===== src/rtl/spi_flash_reader.sv =====
// spi_flash_reader: memory-side read responder that fetches 32-bit words from a SPI flash using the 03h read command.
module spi_flash_reader #(
    parameter int unsigned CLK_DIV = 1
) (
    input  logic        clk_i,
    input  logic        rst_ni,
    input  logic [31:0] mem_addr,
    input  logic        mem_rstrb,
    output logic [31:0] mem_rdata,
    output logic        mem_done,
    output logic        spi_cs_no,
    output logic        spi_sck_o,
    output logic        spi_mosi_o,
    input  logic        spi_miso_i
);
    localparam int unsigned DW = $clog2(CLK_DIV + 1);
    typedef enum logic [1:0] {IDLE, SEND, RECV, DONE} state_e;
    state_e        state_q, state_d;
    logic [DW-1:0] div_q, div_d;
    logic [5:0]    bit_q, bit_d;
    logic          phase_q, phase_d;
    logic [31:0]   sh_q, sh_d, rx_q, rx_d, rdata_q, rdata_d;
    logic          done_q, done_d, cs_q, cs_d, sck_q, sck_d, mosi_q, mosi_d;
    logic          busy, tick, unused_addr;
    assign busy        = state_q == SEND || state_q == RECV;
    assign tick        = div_q == DW'(CLK_DIV - 1);
    assign unused_addr = ^mem_addr[31:24];
    assign mem_rdata   = rdata_q;
    assign mem_done    = done_q;
    assign spi_cs_no   = cs_q;
    assign spi_sck_o   = sck_q;
    assign spi_mosi_o  = mosi_q;
    // Pins are registered images of the current state, so they trail the FSM by one cycle.
    always_comb begin
        state_d = state_q;
        div_d   = div_q;
        bit_d   = bit_q;
        phase_d = phase_q;
        sh_d    = sh_q;
        cs_d    = !busy;
        sck_d   = busy & phase_q;
        mosi_d  = (state_q == SEND) & sh_q[31];
        done_d  = state_q == DONE;
        rx_d    = (state_q == RECV && sck_d && !sck_q) ? {rx_q[30:0], spi_miso_i} : rx_q;
        rdata_d = (state_q == DONE) ? {rx_q[7:0], rx_q[15:8], rx_q[23:16], rx_q[31:24]} : rdata_q;
        case (state_q)
            IDLE: begin
                if (mem_rstrb && !done_q) begin
                    state_d = SEND;
                    sh_d    = {8'h03, mem_addr[23:0]};
                    div_d   = '0;
                    bit_d   = '0;
                    phase_d = 1'b0;
                end
            end
            SEND, RECV: begin
                div_d = tick ? '0 : div_q + 1'b1;
                if (tick) begin
                    phase_d = !phase_q;
                    if (phase_q) begin
                        sh_d    = {sh_q[30:0], 1'b0};
                        bit_d   = bit_q + 6'd1;
                        state_d = (bit_q == 6'd63) ? DONE : (bit_q == 6'd31) ? RECV : state_q;
                    end
                end
            end
            default: state_d = IDLE;
        endcase
    end
    always_ff @(posedge clk_i or negedge rst_ni) begin
        if (!rst_ni) begin
            state_q <= IDLE;
            div_q   <= '0;
            bit_q   <= '0;
            phase_q <= 1'b0;
            sh_q    <= '0;
            rx_q    <= '0;
            rdata_q <= '0;
            done_q  <= 1'b0;
            cs_q    <= 1'b1;
            sck_q   <= 1'b0;
            mosi_q  <= 1'b0;
        end else begin
            state_q <= state_d;
            div_q   <= div_d;
            bit_q   <= bit_d;
            phase_q <= phase_d;
            sh_q    <= sh_d;
            rx_q    <= rx_d;
            rdata_q <= rdata_d;
            done_q  <= done_d;
            cs_q    <= cs_d;
            sck_q   <= sck_d;
            mosi_q  <= mosi_d;
        end
    end
endmodule


===== config.mk =====
export PLATFORM = asap7
export DESIGN_NAME = spi_flash_reader
export DESIGN_NICKNAME = d
export VERILOG_FILES = /design/src/rtl/spi_flash_reader.sv
export SDC_FILE = /design/constraint.sdc
export NUM_CORES = 1
export LEC_CHECK = 0
export ABC_CLOCK_PERIOD_IN_PS = 370
export BUFFER_PORTS_ARGS = -buffer_cell BUFx3_ASAP7_75t_R
export CORE_MARGIN = 2
export CORE_UTILIZATION = 60
export CORNER = BC
export DETAILED_ROUTE_END_ITERATION = 12
export PLACE_DENSITY = 0.86
export SKIP_LAST_GASP = 1
export SYNTH_ARGS = -nofsm -noshare
export SYNTH_HDL_FRONTEND = slang
export SYNTH_SLANG_ARGS = --single-unit

===== constraint.sdc =====
# times in ps, capacitances in fF
create_clock -name clk_i -period 370 [get_ports clk_i]
set_input_delay 18.5 -clock clk_i [delete_from_list [all_inputs] [get_ports clk_i]]
set_output_delay 18.5 -clock clk_i [all_outputs]
set_load 1 [all_outputs]

==> impl_metrics.toml, run 1 <==
[setup_path]
worstPathMaxFanout = 44
crit_slowest_cell = "XOR2x2"
crit_type = "register to register"
path_cells = "XOR2x2, INVx2, AND2x2, OA31x2"
required_ps = 407
end_kind = "register"
arrival_ps = 313
slowest_delay_ps = 78
critical_path.startpoint_type = "register"

[global_routing]
grt.busiest_layer = "M2"
gr-usage-all-layers = 0.06927
use_m4 = 0.02072
grt_max_degree = 85
overflow = 0
use_m2 = 0.1533
grtUsagem3 = 0.1442
grt_first_pass_wirelength_um = 2272
grt_pass1_vias = 4712

[drt]
drt.antenna.violating_nets = 0
drtPass1Iterations = 4
vias = 5058
via_per_inst = 6.612
routedWlPerCell_um = 1.787
drc = 0
drt-total-wl_um = 1367
first_iter_violations = 140

[die]
dieHeight_um = 15.62
io_pins = 72
core_um2 = 131.0
die_w_um = 15.62
start_util = 0.6185
die-area_um2 = 244.0
rows = 42

[clocking]
path_clk_slew_ps = 23
clk_latency_ps = 50
cts_tree = "built"
clockBufferDepth = 2
htreeDepth = 3
cts_root_buf = "BUFx4"
cts_buffers = 9
clock_sinks = 109

[place]
io_buffers = 63
place_congestion = 0.5496
dp_hpwl_um = 957.4

[cells_and_area]
fin_nets = 712
syn_to_final_growth_pct = 17.59
layout_common_cells = "109 x DFFASRHQNx1, 109 x TIEHIx1, 70 x INVx1, 70 x BUFx3, 45 x AND2x2"
drive_gt1_frac = 0.3700
diodes = 0
utilization = 0.7273

[timing]
hold_viol_final = 0
final.setup.tns_ps = 0
setup_viol = 0
finClkSkew_ps = 3.884
final_max_slew_viol_count = 0
period_share = 0.7478
rsz0062_at_grt = "no"
relSlewSlack = 0.3097
worst_pin_slew_ps = 220.9
max_freq_mhz = 3614
post-route-min-period_ps = 276.7

[logic_synthesis]
syn_avg_cell_area_um2 = 0.1644
yosys-top-cells-area = "DFFASRHQNx1 51%, AO211x2 7.2%, OA31x2 5.9%"
synth_cells = 493
synth_area_leader_cell = "DFFASRHQNx1"
syn_area_um2 = 81.05
synth_top_area_frac = 0.5098
synth_seq_area_share = 0.5098
synth_seq_cells = 109
yosys_warnings = 1
synth.distinct_cells = 32

[power_and_ir_drop]
leakagePower_nw = 45.02
total_power_w = 0.001732
vdd_drop_max_uv = 5739
power.density_nw_per_um2 = 18180

[worst_hold_path]
holdCritPathClass = "input port to async pin"

[outcome]
status = "finished clean"

[flow_run]
maxCapViolCount = 0
==> routing by layer <==
metal / vias up / routed length, um
M7: - / 0
M6: 0 / 0
M5: 2 / 41
M4: 48 / 108
M3: 283 / 725
M2: 2832 / 492
M1: 1893 / -
==> report_power, final <==
| group | total [W] | internal [W] | switching (W) | leakage, nW |
|---|---|---|---|---|
| clock network | 0.000240 | 0.0000970 | 0.000143 | 1.27 |
| registers | 0.000602 | 0.000527 | 0.0000746 | 11.7 |
| logic | 0.000890 | 0.000463 | 0.000427 | 32.0 |
| total | 0.00173 | 0.00109 | 0.000645 | 45.0 |
==> registers in the layout, indices dropped and copies added (netlist names), 2 cells and up <==
register and cells:
rx_q 32, bit_q 6, sh_q 32, mem_rdata 32, state_q 2
==> worst paths after layout <==
check / from / slack [ps] / endpoint / cells past startpoint
min in group clk_i: mem_addr[2] / 5 / sh_q[2] / 4
max reg2reg: state_q[0] / 93 / sh_q[8] / 4
min reg2reg: sh_q[31] / 39 / sh_q[31] / 1
min: rst_ni / 4 / mem_rdata[7] / 2
max: state_q[0] / 93 / sh_q[8] / 4
max in group asynchronous: rst_ni / 271 / mem_rdata[17] / 3
==> per-stage QoR <==
| step | area [um2] | cells | hold WS (ps) | worst slack (ps) |
|---|---|---|---|---|
| after detailed placement | 91.52 | 720 | 38.78 | 102.3 |
| after global routing | 95.31 | 765 | 1.662 | 85.22 |
| after CTS | 95.24 | 764 | 1.626 | 97.94 |
| after global placement | 91.52 | 720 | 38.16 | 106.1 |
| after floorplan | 85.77 | 601 | -7.292 | 188.2 |
| final | 95.31 | 765 | 3.876 | 93.30 |
==> worst max-delay path, delay by kind of cell (launching register included) <==
family,cells,cell delay (ps)
simple gates,1,27
buf+inv,1,60
flops,1,69
xor+xnor,1,78
compound gates,1,18
==> repair_timing <==
action,4_1_cts,5_1_grt
hold endpoints to repair,26,6
setup buffers,0,0
resized for setup,0,0
endpoints found under the setup margin,0,0
hold buffers,28,1
==> area by class of cell <==
| class | instances | area (um2) |
|---|---|---|
| sequential | 109 | 41.32 |
| fill | 559 | 35.74 |
| multi-input combinational | 274 | 33.39 |
| timing repair buffer | 101 | 8.529 |
| tie | 109 | 4.768 |
| inverter | 72 | 3.178 |
| tap | 84 | 2.449 |
| clock buffer | 14 | 1.487 |
| clock inverter | 2 | 0.1895 |
==> cell usage after synthesis <==
| library cell | instances |
|---|---|
| NOR3x1 | 1 |
| INVx1 | 70 |
| OA21x2 | 34 |
| BUFx2 | 28 |
| TIEHIx1 | 1 |
| OR2x2 | 3 |
| AO22x1 | 1 |
| AND3x1 | 37 |
| AOI211x1 | 1 |
| OR4x1 | 3 |
| NAND2x1 | 35 |
| AO211x2 | 25 |
| OR5x1 | 1 |
| OR3x1 | 2 |
| NAND2x2 | 1 |
| INVx2 | 2 |
| OAI22x1 | 7 |
| DFFASRHQNx1 | 109 |
| AOI21x1 | 33 |
| AOI22x1 | 2 |
| BUFx3 | 3 |
| OAI21x1 | 1 |
| XOR2x2 | 1 |
| BUFx6f | 6 |
| AND5x1 | 1 |
| NOR2x1 | 3 |
| AND4x1 | 8 |
| OA31x2 | 22 |
| AO221x1 | 2 |
| AO31x2 | 1 |
| AND2x2 | 45 |
| AO21x1 | 4 |
==> kinds of logic after synthesis <==
family                 synth area share
AND/OR/NAND/NOR                  0.1554
AO/OA/AOI/OAI                    0.2538
flip-flops                       0.5098
buffers and inverters           0.07843
XOR/XNOR                       0.001979
other                         0.0005397
No activity file was read; power rests on OpenSTA's default activity.
==> run 2: changes to the inputs <==
- ABC_CLOCK_PERIOD_IN_PS: 370 -> 260
- CORE_UTILIZATION: 60 -> 59
- PLACE_DENSITY: 0.86 -> 0.85
- clock period: 370 -> 260 ps (I/O delays scaled with it)
==> run 2 against run 1 <==
Power increased by 46%. Die area is 1.3% higher. Global-route usage rose by 0.40 points. Setup slack worse by 44 ps. Clock power is 52% higher. Sequential cell count unchanged. Critical path depth did not move. Register-to-register slack lost 44 ps. Sequential power rose by 41%. Design area grew 3.4%. Sequential share of layout area decreased by 1.4 points.
==> impl_metrics.toml, run 2 (synthesis gave the netlist of run 1 again) <==
[drt]
drt-total-wl_um = 1466
vias = 5277
drtPass1Iterations = 3
drc = 0
first_iter_violations = 93
via_per_inst = 6.580
drt.antenna.violating_nets = 0
routedWlPerCell_um = 1.828

[cells_and_area]
drive_gt1_frac = 0.4025
diodes = 0
num-fill-cells = 595
fin_nets = 749
layout_common_cells = "109 x DFFASRHQNx1, 109 x TIEHIx1, 76 x BUFx3, 70 x INVx1, 58 x BUFx2"
final_cells = 802
syn_to_final_growth_pct = 21.64
final_area_um2 = 98.59

[timing]
setup_viol = 0
post-route-min-period_ps = 210.7
worst_pin_slew_ps = 147.6
relSlewSlack = 0.5389
finClkSkew_ps = 4.095
final_max_slew_viol_count = 0
hold_ws_ps = 3.638
rsz0062_at_grt = "no"
period_share = 0.8105
max_freq_mhz = 4745
final.setup.tns_ps = 0
hold_viol_final = 0

[clocking]
htreeDepth = 3
post_cts_resized = 0
cts_root_buf = "BUFx4"
cts_buffers = 9
clockBufferDepth = 2
clk_latency_ps = 51
cts_hold_buf = 57
cts_setup_buffers = 0
path_clk_slew_ps = 23
cts_tree = "built"
clock_sinks = 109

[die]
die_w_um = 15.72
die-area_um2 = 247.1
core_um2 = 132.3
io_pins = 72
start_util = 0.6128
rows = 42
dieHeight_um = 15.72

[power_and_ir_drop]
leakagePower_nw = 47.46
power.density_nw_per_um2 = 25620
total_power_w = 0.002526
vdd_drop_max_uv = 7687

[worst_hold_path]
holdCritPathClass = "input port to register"

[place]
dp_cells = 728
place_congestion = 0.5528
io_buffers = 63
dp_hpwl_um = 999.7
placed_area_um2 = 92.34

[global_routing]
grt_max_degree = 45
gr-usage-all-layers = 0.07330
grt_first_pass_wirelength_um = 2416
overflow = 0
grt_pass1_vias = 4935

[setup_path]
regToRegStartpoint = "phase_q"
worstPathMaxFanout = 32
endpoint = "sh_q[5]"
rrSetupSlack_ps = 49
end_kind = "register"
required_ps = 298
crit_type = "register to register"
critPathLaunch = "phase_q"
rr_endpoint = "sh_q[5]"
critical_path.startpoint_type = "register"
arrival_ps = 248
worst_r2r_path_depth = 4

[outcome]
status = "finished clean"

[flow_run]
maxCapViolCount = 0
run 2: cell count changes in the layout (fill, tap and decap cells not counted), sizes merged:
cell	before	now
BUF	115	149
INV	74	76
CKINVDC	0	1
run 2: critical path, stage by stage, from the launching register on:
cell	delay, ps
DFFASRHQNx1	58
INVx1	22
BUFx3	43
AO21x1	43
AO31x2	24
run 2: area by class of cell:
cell class	count	area, um2	share of cell area
Clock inverter	5	0.6998	0.007098
Timing Repair Buffer	138	11.46	0.1162
Multi-Input combinational cell	274	33.39	0.3387
Sequential cell	109	41.32	0.4191
Tap cell	84	2.449	0.02484
Inverter	72	3.178	0.03224
Tie cell	109	4.768	0.04836
Clock buffer	11	1.327	0.01346
run 2: metrics by stage:
step / utilization / worst slack (ps)
3_3_place_gp: 0.6981 / 58.52
5_1_grt: 0.7454 / 42.78
3_5_place_dp: 0.6981 / 55.46
2_1_floorplan: - / 78.19
6_report: 0.7454 / 49.26
4_1_cts: 0.7448 / 51.05
run 2: worst min path at each step:
stage	cells past startpoint	startpoint	end
after global routing	5	spi_miso_i	rx_q[0]
after floorplan	0	rst_ni	spi_cs_no
final	5	spi_miso_i	rx_q[0]
after global placement	1	rst_ni	mem_rdata[7]
after detailed placement	1	rst_ni	mem_rdata[7]
after CTS	4	mem_addr[20]	sh_q[20]
run 2: routing by layer:
layer / vias up / track usage / wire [um]
M1: 1967 / - / -
M3: 326 / 0.1554 / 776
M7: - / 0 / 0
M4: 53 / 0.02118 / 129
M5: 0 / 0.01891 / 42
M2: 2931 / 0.1611 / 519
M6: 0 / 0 / 0
run 2: power breakdown:
group | switching [W] | internal, W | total (W)
Clock | 0.000223 | 0.000142 | 0.000365
Sequential | 0.0000994 | 0.000749 | 0.000849
Combinational | 0.000634 | 0.000678 | 0.00131
==> run 3: changes to the inputs <==
- ABC_AREA: default -> 1
- ABC_CLOCK_PERIOD_IN_PS: 260 -> 170
- CORE_UTILIZATION: 59 -> 53
- PLACE_DENSITY: 0.85 -> 0.81
- clock period: 260 -> 170 ps (I/O delays scaled with it)
==> run 3 against run 2 <==
Area after synthesis decreased by 6.6%. Largest cell class unchanged. Highest routed layer unchanged. Utilization decreased by 0.70 points. Synthesized cell count increased by 5.7%. Hold slack got worse by 1.6 ps. Combinational power increased by 35%. Global-route usage about the same. Sequential cell count unchanged. The flow now finishes with violations (setup timing).
==> impl_metrics.toml, run 3 <==
[outcome]
status = "finished, violations left"
violations = "setup timing"

[logic_synthesis]
synth.distinct_cells = 25
yosysMostFrequentCell = "DFFASRHQNx1"
synth_seq_area_share = 0.5456
async_reset_ff_frac = 1.000
synth_cells = 521
synthTopCellsByCount = "109 x DFFASRHQNx1, 102 x INVx1, 96 x NOR2x1"
syn_area_um2 = 75.73
synth_seq_cells = 109
synth_area_leader_cell = "DFFASRHQNx1"
synthFlopType = "DFFASRHQNx1"
syn_avg_cell_area_um2 = 0.1454
yosys-top-cells-area = "DFFASRHQNx1 55%, NOR2x1 11%, AO21x1 9.9%"
yosys_warnings = 1
synth_top_area_frac = 0.5456

[cells_and_area]
layout_common_cells = "109 x DFFASRHQNx1, 109 x TIEHIx1, 101 x INVx1, 90 x NOR2x1, 90 x BUFx3"
drive_gt1_frac = 0.2991
fin_nets = 840
final_cells = 895
syn_to_final_growth_pct = 34.48
diodes = 0
final_area_um2 = 101.8
num-fill-cells = 580

[timing]
post-route-min-period_ps = 181.7
relSlewSlack = 0.6261
setup_viol = 79
finClkSkew_ps = 3.914
rsz0062_at_grt = "yes"
worst_pin_slew_ps = 119.6
hold_viol_final = 0
setup_slack_ps = -11.68
max_freq_mhz = 5504
period_share = 1.069
final_max_slew_viol_count = 0
final.setup.tns_ps = -494.8

[clocking]
htreeDepth = 3
clockBufferDepth = 2
path_clk_slew_ps = 23
cts_tree = "built"
clk_latency_ps = 51
clock_sinks = 109
cts_buffers = 9
cts_root_buf = "BUFx4"

[power_and_ir_drop]
total_power_w = 0.003465
vdd_drop_max_uv = 16300
power.density_nw_per_um2 = 34020
leakagePower_nw = 50.88

[setup_path]
required_ps = 207
rrSetupSlack_ps = -12
slowest_delay_ps = 48
path_cells = "BUFx3, BUFx6f, OR4x1, BUFx6f, NOR2x1, AO21x1"
crit_top_cell = "BUFx6f"
crit_slowest_cell = "DFFASRHQNx1"
regToRegStartpoint = "state_q[1]"
arrival_ps = 219
worstPathMaxFanout = 6
critical_path.startpoint_type = "register"
cp_top_family = "buffers and inverters"
worst_r2r_path_depth = 6
end_kind = "register"
crit_type = "register to register"
rr_endpoint = "rx_q[16]"
crit_buf_inv = 3

[place]
place_congestion = 0.5356
dp_cells = 790
io_buffers = 63
dp_hpwl_um = 944.1
placed_area_um2 = 89.94
dp_slack_ps = -7.920

[drt]
first_iter_violations = 144
drt.antenna.violating_nets = 0
drtPass1Iterations = 3
routedWlPerCell_um = 1.727
vias = 5334
via_per_inst = 5.960
drc = 0
drt-total-wl_um = 1546

[die]
dieHeight_um = 15.95
start_util = 0.5491
die-area_um2 = 254.5
rows = 43
die_w_um = 15.95
io_pins = 72
core_um2 = 137.9

[worst_hold_path]
holdCritPathClass = "input port to async pin"

[global_routing]
overflow = 0
grt_max_degree = 34
grt_first_pass_wirelength_um = 2440
gr-usage-all-layers = 0.07374
grt_pass1_vias = 5104

[flow_run]
maxCapViolCount = 0
[run 3: kinds of logic (layout without fill, tap and decap cells)]
logic type,count (synthesis),after routing,share of synthesized area
and+or+nand+nor,144,147,0.1714
xor gates and xnor gates,4,4,0.008471
other,1,109,0.0005776
buffers and inverters,131,308,0.1001
DFF,109,109,0.5456
AOI/OAI and AO/OA,132,132,0.1739
[run 3: what timing repair did]
item / in CTS / in global routing
hold buffers: 57 / 1
pin swaps: 8 / 18
endpoints found under the hold margin: 60 / 1
setup endpoints to repair: 67 / 97
gates cloned: 13 / 5
setup buffers: 8 / 5
gates resized for setup: 32 / 26
[run 3: power by group]
part / switching, W / internal, W
registers: 0.000136 / 0.000988
clock network: 0.000337 / 0.000230
logic: 0.000945 / 0.000830
total: 0.00142 / 0.00205
[run 3: final cells by class]
type,count,area [um2],share of cell area
Clock buffer,11,1.385,0.01360
Clock inverter,5,0.6853,0.006729
Sequential cell,109,41.32,0.4057
Inverter,103,4.564,0.04481
Tap cell,86,2.508,0.02462
Timing Repair Buffer,189,18.31,0.1798
Tie cell,109,4.768,0.04681
Multi-Input combinational cell,283,28.30,0.2779
[run 3: worst max-delay path by stage]
| stage | startpoint | endpoint | slack (ps) | cells past startpoint |
|---|---|---|---|---|
| 4_1_cts | state_q[0] | rx_q[0] | -7 | 6 |
| 3_5_place_dp | state_q[1] | sh_q[8] | -8 | 7 |
| 6_report | state_q[1] | rx_q[16] | -12 | 6 |
| 3_3_place_gp | state_q[1] | sh_q[9] | -3 | 7 |
| 5_1_grt | state_q[1] | sh_q[11] | -15 | 8 |
| 2_1_floorplan | state_q[1] | bit_q[0] | -4 | 7 |
[run 3: worst min-delay path, stage by stage]
cell	delay, ps
BUFx2	10
BUFx2	11
BUFx2	12
BUFx3	15
BUFx6f	20
[run 3: per-layer routing]
| layer | wire (um) | up-vias | GRT usage |
|---|---|---|---|
| M5 | 55 | 0 | 0.02163 |
| M1 | - | 2043 | - |
| M6 | 0 | 0 | 0 |
| M3 | 794 | 356 | 0.1508 |
| M2 | 519 | 2890 | 0.1622 |
| M7 | 0 | - | 0 |
| M4 | 177 | 45 | 0.02550 |
[run 3: per-stage QoR]
step,hold slack [ps],utilization
2_1_floorplan,-17.29,-
3_3_place_gp,19.98,0.6521
3_5_place_dp,19.26,0.6521
4_1_cts,1.056,0.7212
5_1_grt,0.2431,0.7384
6_report,2.017,0.7384
